--- src/rtl/vga_timing_pkg.sv ---
// Default 640x480@60 raster constants and derived sync windows shared by the video timing blocks.
// Coordinates are unsigned and CW bits wide throughout the subsystem.
package vga_timing_pkg;

    localparam int CW = 10;

    localparam int   DEF_CLK_DIV     = 4;
    localparam int   DEF_H_ACTIVE    = 640;
    localparam int   DEF_H_FP        = 16;
    localparam int   DEF_H_SYNC      = 96;
    localparam int   DEF_H_BP        = 48;
    localparam int   DEF_V_ACTIVE    = 480;
    localparam int   DEF_V_FP        = 10;
    localparam int   DEF_V_SYNC      = 2;
    localparam int   DEF_V_BP        = 33;
    localparam logic DEF_SYNC_ACTIVE = 1'b0;
    localparam int   DEF_SYNC_DLY    = 1;

    localparam int H_TOTAL  = DEF_H_ACTIVE + DEF_H_FP + DEF_H_SYNC + DEF_H_BP;
    localparam int V_TOTAL  = DEF_V_ACTIVE + DEF_V_FP + DEF_V_SYNC + DEF_V_BP;
    localparam int HS_START = DEF_H_ACTIVE + DEF_H_FP;
    localparam int HS_END   = HS_START + DEF_H_SYNC - 1;
    localparam int VS_START = DEF_V_ACTIVE + DEF_V_FP;
    localparam int VS_END   = VS_START + DEF_V_SYNC - 1;

    // Inclusive window test on an unsigned coordinate.
    function automatic logic in_window(input logic [CW-1:0] v, input int lo, input int hi);
        return (v >= CW'(lo)) && (v <= CW'(hi));
    endfunction

endpackage

--- src/rtl/pix_tick_gen.sv ---
// Pixel-rate enable: one-clk pulse every CLK_DIV clocks, first pulse at edge CLK_DIV after reset.
// CLK_DIV = 1 yields a permanently asserted enable.
module pix_tick_gen #(
    parameter int CLK_DIV = 4
) (
    input  logic clk,
    input  logic rst,
    output logic pix_tick
);

    localparam int DW = (CLK_DIV > 1) ? $clog2(CLK_DIV) : 1;
    localparam logic [DW-1:0] LAST = DW'(CLK_DIV - 1);

    if (CLK_DIV < 1) begin : g_bad_div
        $error("pix_tick_gen: CLK_DIV must be >= 1");
    end

    logic [DW-1:0] r_div_cnt;
    logic          r_tick;

    always_ff @(posedge clk or posedge rst) begin
        if (rst) begin
            r_div_cnt <= '0;
            r_tick    <= 1'b0;
        end else begin
            r_div_cnt <= (r_div_cnt == LAST) ? '0 : r_div_cnt + DW'(1);
            r_tick    <= (r_div_cnt == LAST);
        end
    end

    assign pix_tick = r_tick;

endmodule

--- src/rtl/vga_timing_gen.sv ---
// Raster counters, vid_on qualifier and VGA syncs; syncs are delayed SYNC_DLY clks so they line up
// with the downstream registered pixel colour. Decodes use next-state counters so they align with pixel_x/y.
module vga_timing_gen
    import vga_timing_pkg::*;
#(
    parameter int   CLK_DIV     = DEF_CLK_DIV,
    parameter int   H_ACTIVE    = DEF_H_ACTIVE,
    parameter int   H_FP        = DEF_H_FP,
    parameter int   H_SYNC      = DEF_H_SYNC,
    parameter int   H_BP        = DEF_H_BP,
    parameter int   V_ACTIVE    = DEF_V_ACTIVE,
    parameter int   V_FP        = DEF_V_FP,
    parameter int   V_SYNC      = DEF_V_SYNC,
    parameter int   V_BP        = DEF_V_BP,
    parameter logic SYNC_ACTIVE = DEF_SYNC_ACTIVE,
    parameter int   SYNC_DLY    = DEF_SYNC_DLY
) (
    input  logic          clk,
    input  logic          rst,
    output logic          pix_tick,
    output logic [CW-1:0] pixel_x,
    output logic [CW-1:0] pixel_y,
    output logic          vid_on,
    output logic          hsync,
    output logic          vsync,
    output logic          frame_start
);

    localparam int H_TOT = H_ACTIVE + H_FP + H_SYNC + H_BP;
    localparam int V_TOT = V_ACTIVE + V_FP + V_SYNC + V_BP;
    localparam int HS_LO = H_ACTIVE + H_FP;
    localparam int HS_HI = HS_LO + H_SYNC - 1;
    localparam int VS_LO = V_ACTIVE + V_FP;
    localparam int VS_HI = VS_LO + V_SYNC - 1;
    localparam logic [CW-1:0] H_LAST = CW'(H_TOT - 1);
    localparam logic [CW-1:0] V_LAST = CW'(V_TOT - 1);

    if ((H_TOT > (1 << CW)) || (V_TOT > (1 << CW))) begin : g_bad_geom
        $error("vga_timing_gen: H_TOTAL/V_TOTAL exceed the coordinate range");
    end

    logic          w_tick;
    logic [CW-1:0] w_x_nxt;
    logic [CW-1:0] w_y_nxt;
    logic [CW-1:0] r_x;
    logic [CW-1:0] r_y;
    logic          r_vid;
    logic          r_hs_raw;
    logic          r_vs_raw;
    logic          r_frame;

    pix_tick_gen #(.CLK_DIV(CLK_DIV)) u_tick (
        .clk      (clk),
        .rst      (rst),
        .pix_tick (w_tick)
    );

    always_comb begin
        w_x_nxt = r_x;
        w_y_nxt = r_y;
        if (w_tick) begin
            if (r_x == H_LAST) begin
                w_x_nxt = '0;
                w_y_nxt = (r_y == V_LAST) ? '0 : r_y + CW'(1);
            end else begin
                w_x_nxt = r_x + CW'(1);
            end
        end
    end

    always_ff @(posedge clk or posedge rst) begin
        if (rst) begin
            r_x      <= '0;
            r_y      <= '0;
            r_vid    <= 1'b0;
            r_hs_raw <= ~SYNC_ACTIVE;
            r_vs_raw <= ~SYNC_ACTIVE;
            r_frame  <= 1'b0;
        end else begin
            r_x      <= w_x_nxt;
            r_y      <= w_y_nxt;
            r_vid    <= (w_x_nxt < CW'(H_ACTIVE)) && (w_y_nxt < CW'(V_ACTIVE));
            r_hs_raw <= in_window(w_x_nxt, HS_LO, HS_HI) ? SYNC_ACTIVE : ~SYNC_ACTIVE;
            r_vs_raw <= in_window(w_y_nxt, VS_LO, VS_HI) ? SYNC_ACTIVE : ~SYNC_ACTIVE;
            r_frame  <= w_tick && (r_x == H_LAST) && (r_y == V_LAST);
        end
    end

    // Delay line resets to the idle level so a reset never leaves a partial sync pulse in flight.
    if (SYNC_DLY == 0) begin : g_nodly
        assign hsync = r_hs_raw;
        assign vsync = r_vs_raw;
    end else begin : g_dly
        logic [SYNC_DLY-1:0] r_hs_sr;
        logic [SYNC_DLY-1:0] r_vs_sr;

        always_ff @(posedge clk or posedge rst) begin
            if (rst) begin
                r_hs_sr <= {SYNC_DLY{~SYNC_ACTIVE}};
                r_vs_sr <= {SYNC_DLY{~SYNC_ACTIVE}};
            end else begin
                r_hs_sr[0] <= r_hs_raw;
                r_vs_sr[0] <= r_vs_raw;
                for (int i = 1; i < SYNC_DLY; i++) begin
                    r_hs_sr[i] <= r_hs_sr[i-1];
                    r_vs_sr[i] <= r_vs_sr[i-1];
                end
            end
        end

        assign hsync = r_hs_sr[SYNC_DLY-1];
        assign vsync = r_vs_sr[SYNC_DLY-1];
    end

    assign pix_tick    = w_tick;
    assign pixel_x     = r_x;
    assign pixel_y     = r_y;
    assign vid_on      = r_vid;
    assign frame_start = r_frame;

endmodule

--- config.mk ---
export PLATFORM = ihp-sg13g2
export DESIGN_NAME = vga_timing_gen
export DESIGN_NICKNAME = d
export VERILOG_FILES = /design/src/rtl/vga_timing_pkg.sv /design/src/rtl/pix_tick_gen.sv /design/src/rtl/vga_timing_gen.sv
export SDC_FILE = /design/constraint.sdc
export NUM_CORES = 1
export LEC_CHECK = 0
export ABC_AREA = 1
export ABC_CLOCK_PERIOD_IN_PS = 3000
export BUFFER_PORTS_ARGS = -buffer_cell sg13g2_buf_4
export CORE_MARGIN = 20
export CORE_UTILIZATION = 45
export DETAILED_ROUTE_END_ITERATION = 6
export PLACE_DENSITY_LB_ADDON = 0.12
export SYNTH_ARGS = -nofsm -noshare
export SYNTH_HDL_FRONTEND = slang
export SYNTH_SLANG_ARGS = --single-unit
--- constraint.sdc ---
create_clock -name clk -period 3 [get_ports clk]
set_input_delay 0.15 -clock clk [delete_from_list [all_inputs] [get_ports clk]]
set_output_delay 0.15 -clock clk [all_outputs]
set_load 0.03 [all_outputs]
==> results of run 1 <==
-- cell usage in the layout, fill, tap and decap left out --
cell | synthesis | routed
buf_4 | 0 | 35
inv_1 | 30 | 33
dfrbpq_1 | 29 | 29
nand2_1 | 24 | 24
nand3_1 | 14 | 14
nand2_2 | 9 | 9
nor3_1 | 9 | 9
nor2b_1 | 9 | 9
nor2_1 | 8 | 8
nor2_2 | 5 | 5
xnor2_1 | 5 | 5
buf_1 | 0 | 5
nand4_1 | 4 | 4
xor2_1 | 4 | 4
nand2b_1 | 3 | 3
o21ai_1 | 3 | 3
nor2b_2 | 2 | 2
inv_2 | 2 | 2
a21oi_1 | 2 | 2
nor3_2 | 1 | 1
a22oi_1 | 1 | 1
nor4_1 | 1 | 1
a21o_1 | 1 | 1
and2_1 | 1 | 1
-- logic make-up (layout without fill, tap and decap cells) --
group | Yosys count | count (layout) | share of synthesized area (%)
compound gates | 7 | 7 | 2.64
flops | 29 | 29 | 54.5
simple gates | 90 | 90 | 31.0
buf+inv | 32 | 75 | 6.82
xor+xnor | 9 | 9 | 5.01
-- metrics by stage --
stage	total power, mW	area, µm²	setup slack, ns	util, %
3_5_place_dp	0.527	3020	1.61	55.4
6_report	0.724	3170	1.61	58.1
5_1_grt	0.747	3170	1.45	58.1
4_1_cts	0.730	3170	1.60	58.1
2_1_floorplan	0.524	2610	1.74	-
3_3_place_gp	0.527	3020	1.66	55.4
-- registers in the layout (all words and copies together), names as in the netlist --
| name | cells |
|---|---|
| vsync | 1 |
| hsync | 1 |
| pixel_x | 10 |
| frame_start | 1 |
| u_tick.r_div_cnt | 2 |
| r_hs_raw | 1 |
| r_vs_raw | 1 |
| vid_on | 1 |
| pixel_y | 10 |
| u_tick.pix_tick | 1 |
-- power breakdown --
group	internal [mW]	switching (mW)
clock	0.112	0.0903
combinational	0.00145	0.00502
sequential	0.515	0
total	0.629	0.0953
-- cell type report --
class	count	area (µm²)	share of cell area, %
clock inverter	3	16.3	0.516
multi-input combinational	106	1010	31.8
timing repair buffer	31	414	13.1
inverter	32	178	5.62
sequential	29	1420	44.9
clock buffer	9	131	4.13
-- worst reg2reg max path, delay by kind of cell, from the launching register on --
family                 cells  stage delay [ns]
DFF                        1             0.23
buffers and inverters      1             0.14
and+or+nand+nor           10             0.90
-- path summary, 6_finish.rpt --
| check | from | endpoint | cells after the start |
|---|---|---|---|
| setup / recovery | pixel_x[0] | vid_on | 11 |
| hold / removal | rst | pixel_y[0] | 2 |
| setup reg to reg | pixel_x[0] | vid_on | 11 |
| hold reg to reg | r_hs_raw | hsync | 0 |
| max in group asynchronous | rst | vsync | 4 |
| min in group clk | r_hs_raw | hsync | 0 |
-- metal layers --
metal | vias up | GRT usage (%) | part of all wire, %
Metal1 | 633 | - | -
Metal2 | 485 | 12.7 | 54
Metal3 | 18 | 7.55 | 44
Metal4 | 0 | 0 | 2.2
Metal5 | - | 0 | 0
==> impl_results.md, run 1 <==
- Max Fclk: 718 MHz
- Max VDD drop: 2730 µV
- Via count: 1,136
- Num CTS Buffers: 9
- Die height: 116 µm
- Placer Congestion: 0.526
- Port Buf Inserts: 26
- CTS tree: built
- R2R setup slack: 1.61 ns
- Dominant synthesized flop cell: dfrbpq_1
- Clock latency on the worst-skew pair: 0.22 ns
- Residual DRC: 0
- Tmin final: 1.39 ns
- Fin cells: 210
- Worst EP arrival: 1.49 ns
- Synth area leaders: dfrbpq_1 55%, nand2_1 6.7%, inv_1 6.3%
- Root Buffer: buf_4
- Via density: 5.41
- DRT Wirelength: 4290 µm
- Status: complete, no violations
- Count of cell types in the netlist: 22
- Yosys top cell by area: dfrbpq_1
- Die W: 116 µm
- Total negative setup slack: 0 ns
- Warnings, synthesis: 1
- CP Data Required Time: 3.10 ns
- Initial antenna violation count: 0
- Max-cap violations: 0
- Cell leakage power: 156 nW
- PD cells: 229 nW/µm²
- Critical Path Sink Type: flop
- Clk slew on worst S/H paths: 0.04 ns
- Ant diodes: 0
- Mapped Area: 2610 µm²
- Fin Hold WS: 0.175 ns
- Top-level I/O count: 27
- Metal4 routed WL: 95 µm
- Cells after DPL: 198
- Metal3 WL: 1870 µm
- Crit-path max FO: 7
- Cells after synthesis: 167
- Nets@finish: 211
- Die Area: 13,500 µm²
- Synth top area share: 54.5%
- First-pass GRT wire length: 7100 µm
- Tap cells: 0
- Core area: 5450 µm²
- Clock sink count: 29
- Final Cycle Share: 46.4%
- Wire per inst: 20.4 µm
- Final setup skew: 0.00382 ns
- Dpl hpwl: 3460 µm
- Slew Limit Fails: 0
- # Post-CTS Setup Buffers: 0
- Syn_area_per_cell: 15.6 µm²
- Share of cells above drive strength 1: 25.7%
- Cell family contributing the most delay on the critical path: simple AND/OR/NAND/NOR gates
- Wl on Metal2: 2320 µm
- Sequential-to-total area share from yosys stat: 54.5%
- Count of final hold-check violations: 0
- Largest net degree at the start of global routing: 9
- Worst slew pin tran: 0.232 ns
- Starting DRT DRC Count: 85
- Crit-path cells: nand2_2 > nor3_2 > nand2_2 > buf_1 > nor2_2 > nand3_1 > nand2_2 > nor2_2 > nand2_2 > nand2_2 > nor2b_2
- Hold_buf cts: 0
- Max-fanout violation count: 0
- Synth-to-Final Area Change: 21.5%
- Post-synth top cells: 30 x inv_1, 29 x dfrbpq_1, 24 x nand2_1
- Crit path largest cell delay: 0.23 ns
- Leading cell type by number of instances after synthesis: inv_1
- Htree depth: 3
- Fillers: 318
- Initial Util: 47.8%
- Rel. slew slack: 90.8%
- CP max-delay cell: dfrbpq_1
- Count of state elements after synthesis: 29
- Startpoint types: flop
- Syn nets: 169
- Post-CTS sizing: 0
- Clock tree buffer depth: 2
- Remaining Overflow, GRT: 0
- Final setup vio count: 0
- Unrepaired setup endpoints after global routing: no
- Pre-antenna DRT Iters: 5
- Rows: 19
- Min-Delay Path Class: primary input to async pin
- CP Buf/Inv Count: 1
- Total track usage: 4.91%
- Antenna viol nets, final: 0
- Crit path kind: flop to flop
- Vias in the first global route: 1,175
- Critical Path Most Common Cell: nand2_2
No activity file was read; power rests on OpenSTA's default activity.
==> inputs of run 2 (changes only) <==
--- a/config.mk
+++ b/config.mk
@@ -6,7 +6,7 @@
 export NUM_CORES = 1
 export LEC_CHECK = 0
 export ABC_AREA = 1
-export ABC_CLOCK_PERIOD_IN_PS = 3000
+export ABC_CLOCK_PERIOD_IN_PS = 1200
 export BUFFER_PORTS_ARGS = -buffer_cell sg13g2_buf_4
 export CORE_MARGIN = 20
 export CORE_UTILIZATION = 45
==> constraint.sdc (replaced) <==
create_clock -name clk -period 1.2 [get_ports clk]
set_input_delay 0.06 -clock clk [delete_from_list [all_inputs] [get_ports clk]]
set_output_delay 0.06 -clock clk [all_outputs]
set_load 0.03 [all_outputs]
==> impl_results.md, run 2 (synthesis gave the netlist of run 1 again) <==
- Num CTS Buffers: 9 (unchanged)
- Core area: 5450 µm² (unchanged)
- Wire per inst: 20.0 µm (-2.2%)
- Final setup skew: 0.00748 ns (+0.00365 ns)
- Initial Util: 47.8% (unchanged)
- Final Cell Area: 3530 µm² (+11%)
- Starting DRT DRC Count: 44 (-48%)
- Total track usage: 5.18% (+0.27 points)
- Antenna viol nets, final: 0 (unchanged)
- Final setup vio count: 2 (+2)
- Clk slew on worst S/H paths: 0.04 ns (about the same)
- Comb pwr share: 0.9% (about the same)
- Root Buffer: buf_4
- Pre-antenna DRT Iters: 4 (-1)
- Critical Path Sink Type: flop
- Max-fanout violation count: 0 (unchanged)
- Top-level I/O count: 27 (unchanged)
- Crit path kind: flop to flop
- Initial antenna violation count: 0 (unchanged)
- Commonest non-fill, non-tap cells in the layout: 38 x buf_1, 35 x buf_4, 33 x inv_1
- Clock sink count: 29 (unchanged)
- Rows: 19 (unchanged)
- Pint: 1.60 mW (+150%)
- Via count: 1,304 (+15%)
- Startpoint types: flop
- Synth-to-Final Area Change: 35.4%
- Remaining Overflow, GRT: 0 (unchanged)
- DP Worst Slack: -0.0253 ns (-1.63 ns)
- Metal3 WL: 2010 µm (+7.5%)
- Tmin final: 1.22 ns (-0.173 ns)
- Hold_buf cts: 0 (unchanged)
- Worst EP arrival: 1.33 ns (-0.16 ns)
- CP Data Required Time: 1.31 ns (-1.79 ns)
- Max VDD drop: 3560 µV (+30%)
- Die Area: 13,500 µm² (unchanged)
- Cell leakage power: 137 nW (-12%)
- Unrepaired setup endpoints after global routing: yes
- Clk pwr share: 29.5% (+1.5 points)
- Area after DPL: 3150 µm² (+4.3%)
- Max Fclk: 820 MHz (+14%)
- Worst slew pin tran: 0.215 ns (-0.0170 ns)
- Metal4 routed WL: 181 µm (+91%)
- Status: finished, violations left
- Reg2reg path depth: 10 (-1)
- Net switching power figure: 0.251 mW (+160%)
- Clock latency on the worst-skew pair: 0.22 ns (about the same)
- First-pass GRT wire length: 7520 µm (+6.0%)
- Dpl hpwl: 3740 µm (+7.9%)
- Via density: 5.28 (-2.4%)
- Critical Path Start: pixel_x[2]
- DRT Wirelength: 4930 µm (+15%)
- Max-cap violations: 0 (unchanged)
- Port Buf Inserts: 26 (unchanged)
- Clock tree buffer depth: 2 (unchanged)
- CTS tree: built
- Final Cycle Share: 102% (+55 points)
- Placer Congestion: 0.525 (-0.15%)
- Worst r2r src: pixel_x[2]
- Residual DRC: 0 (unchanged)
- Htree depth: 3 (unchanged)
- Slew Limit Fails: 0 (unchanged)
- Min-Delay Path Class: primary input to async pin
- Nets@finish: 245 (+16%)
- Crit-path max FO: 5 (-2)
- Count of final hold-check violations: 0 (unchanged)
- Largest net degree at the start of global routing: 9 (unchanged)
- Wl on Metal2: 2740 µm (+18%)
- Total negative setup slack: -0.0378 ns (-0.0378 ns)
- Failing checks: setup timing
- Die W: 116 µm (unchanged)
- Commonest non-fill, non-tap cell in the layout: buf_1
- Vias in the first global route: 1,254 (+6.7%)
- Share of cells above drive strength 1: 31.2% (+5.5 points)
- Sw frac: 13.5% (+0.37 points)
- Tap cells: 0 (unchanged)
- Part of the power in registers: 69.5% (-1.6 points)
- PD cells: 526 nW/µm² (+130%)
- Ant diodes: 0 (unchanged)
- Setup ws final: -0.0200 ns (-1.63 ns)
- Die height: 116 µm (unchanged)
- Rel. slew slack: 91.4% (+0.68 points)
[run 2: changes by cell type in the layout (fill, tap and decap cells not counted), sizes merged]
cell  change
buf      +37
[run 2: what timing repair did]
action,4_1_cts,5_1_grt
endpoints found under the setup margin,1,7
pin swaps,2,11
resized for setup,2,14
setup buffers,2,16
[run 2: worst paths after layout]
kind,slack (ns),endpoint
min,0.16,pixel_x[8]
max reg2reg,-0.02,vid_on
min in group clk,0.20,vsync
min reg2reg,0.20,vsync
max in group asynchronous,0.71,vsync
max,-0.02,vid_on
[run 2: routing by layer]
| layer | part of all wire [%] | up-vias | global-route usage [%] |
|---|---|---|---|
| Metal4 | 3.7 | 0 | 0 |
| Metal2 | 56 | 561 | 13.7 |
| Metal1 | - | 702 | - |
| Metal3 | 41 | 41 | 7.81 |
| Metal5 | 0 | - | 0 |
[run 2: cell type report]
cell class | count | area, µm²
Timing Repair Buffer | 65 | 682
Sequential cell | 29 | 1430
Clock buffer | 12 | 152
Clock inverter | 3 | 16.3
Multi-Input combinational cell | 106 | 1070
Inverter | 32 | 178
Fill cell | 295 | 1920
[run 2: stage by stage]
stage	power, mW	util [%]	std cells	hold WS [ns]
after floorplan	1.31	-	167	0.184
after detailed placement	1.32	57.8	214	0.187
after CTS	1.87	61.4	231	0.157
final	1.85	64.8	247	0.161
after global routing	1.92	64.8	247	0.157
after global placement	1.32	57.8	214	0.186
[run 2: critical path, stage by stage (launching register included)]
cell and delay, ns:
dfrbpq_2 0.22, nand2_2 0.07, inv_1 0.05, nand3_1 0.13, nor2b_2 0.10, nand3_1 0.16
nand2_1 0.07, nor2b_1 0.05, nor2b_1 0.10, nand2_2 0.08, nor2b_2 0.09
[run 2: power by group through the flow]
stage	logic (mW)	clock network, mW	registers (mW)
6_report	0.0173	0.547	1.29
5_1_grt	0.0194	0.608	1.29
4_1_cts	0.0180	0.562	1.29
3_5_place_dp	0.0180	0	1.30
3_3_place_gp	0.0177	0	1.30
2_1_floorplan	0.00904	0	1.30
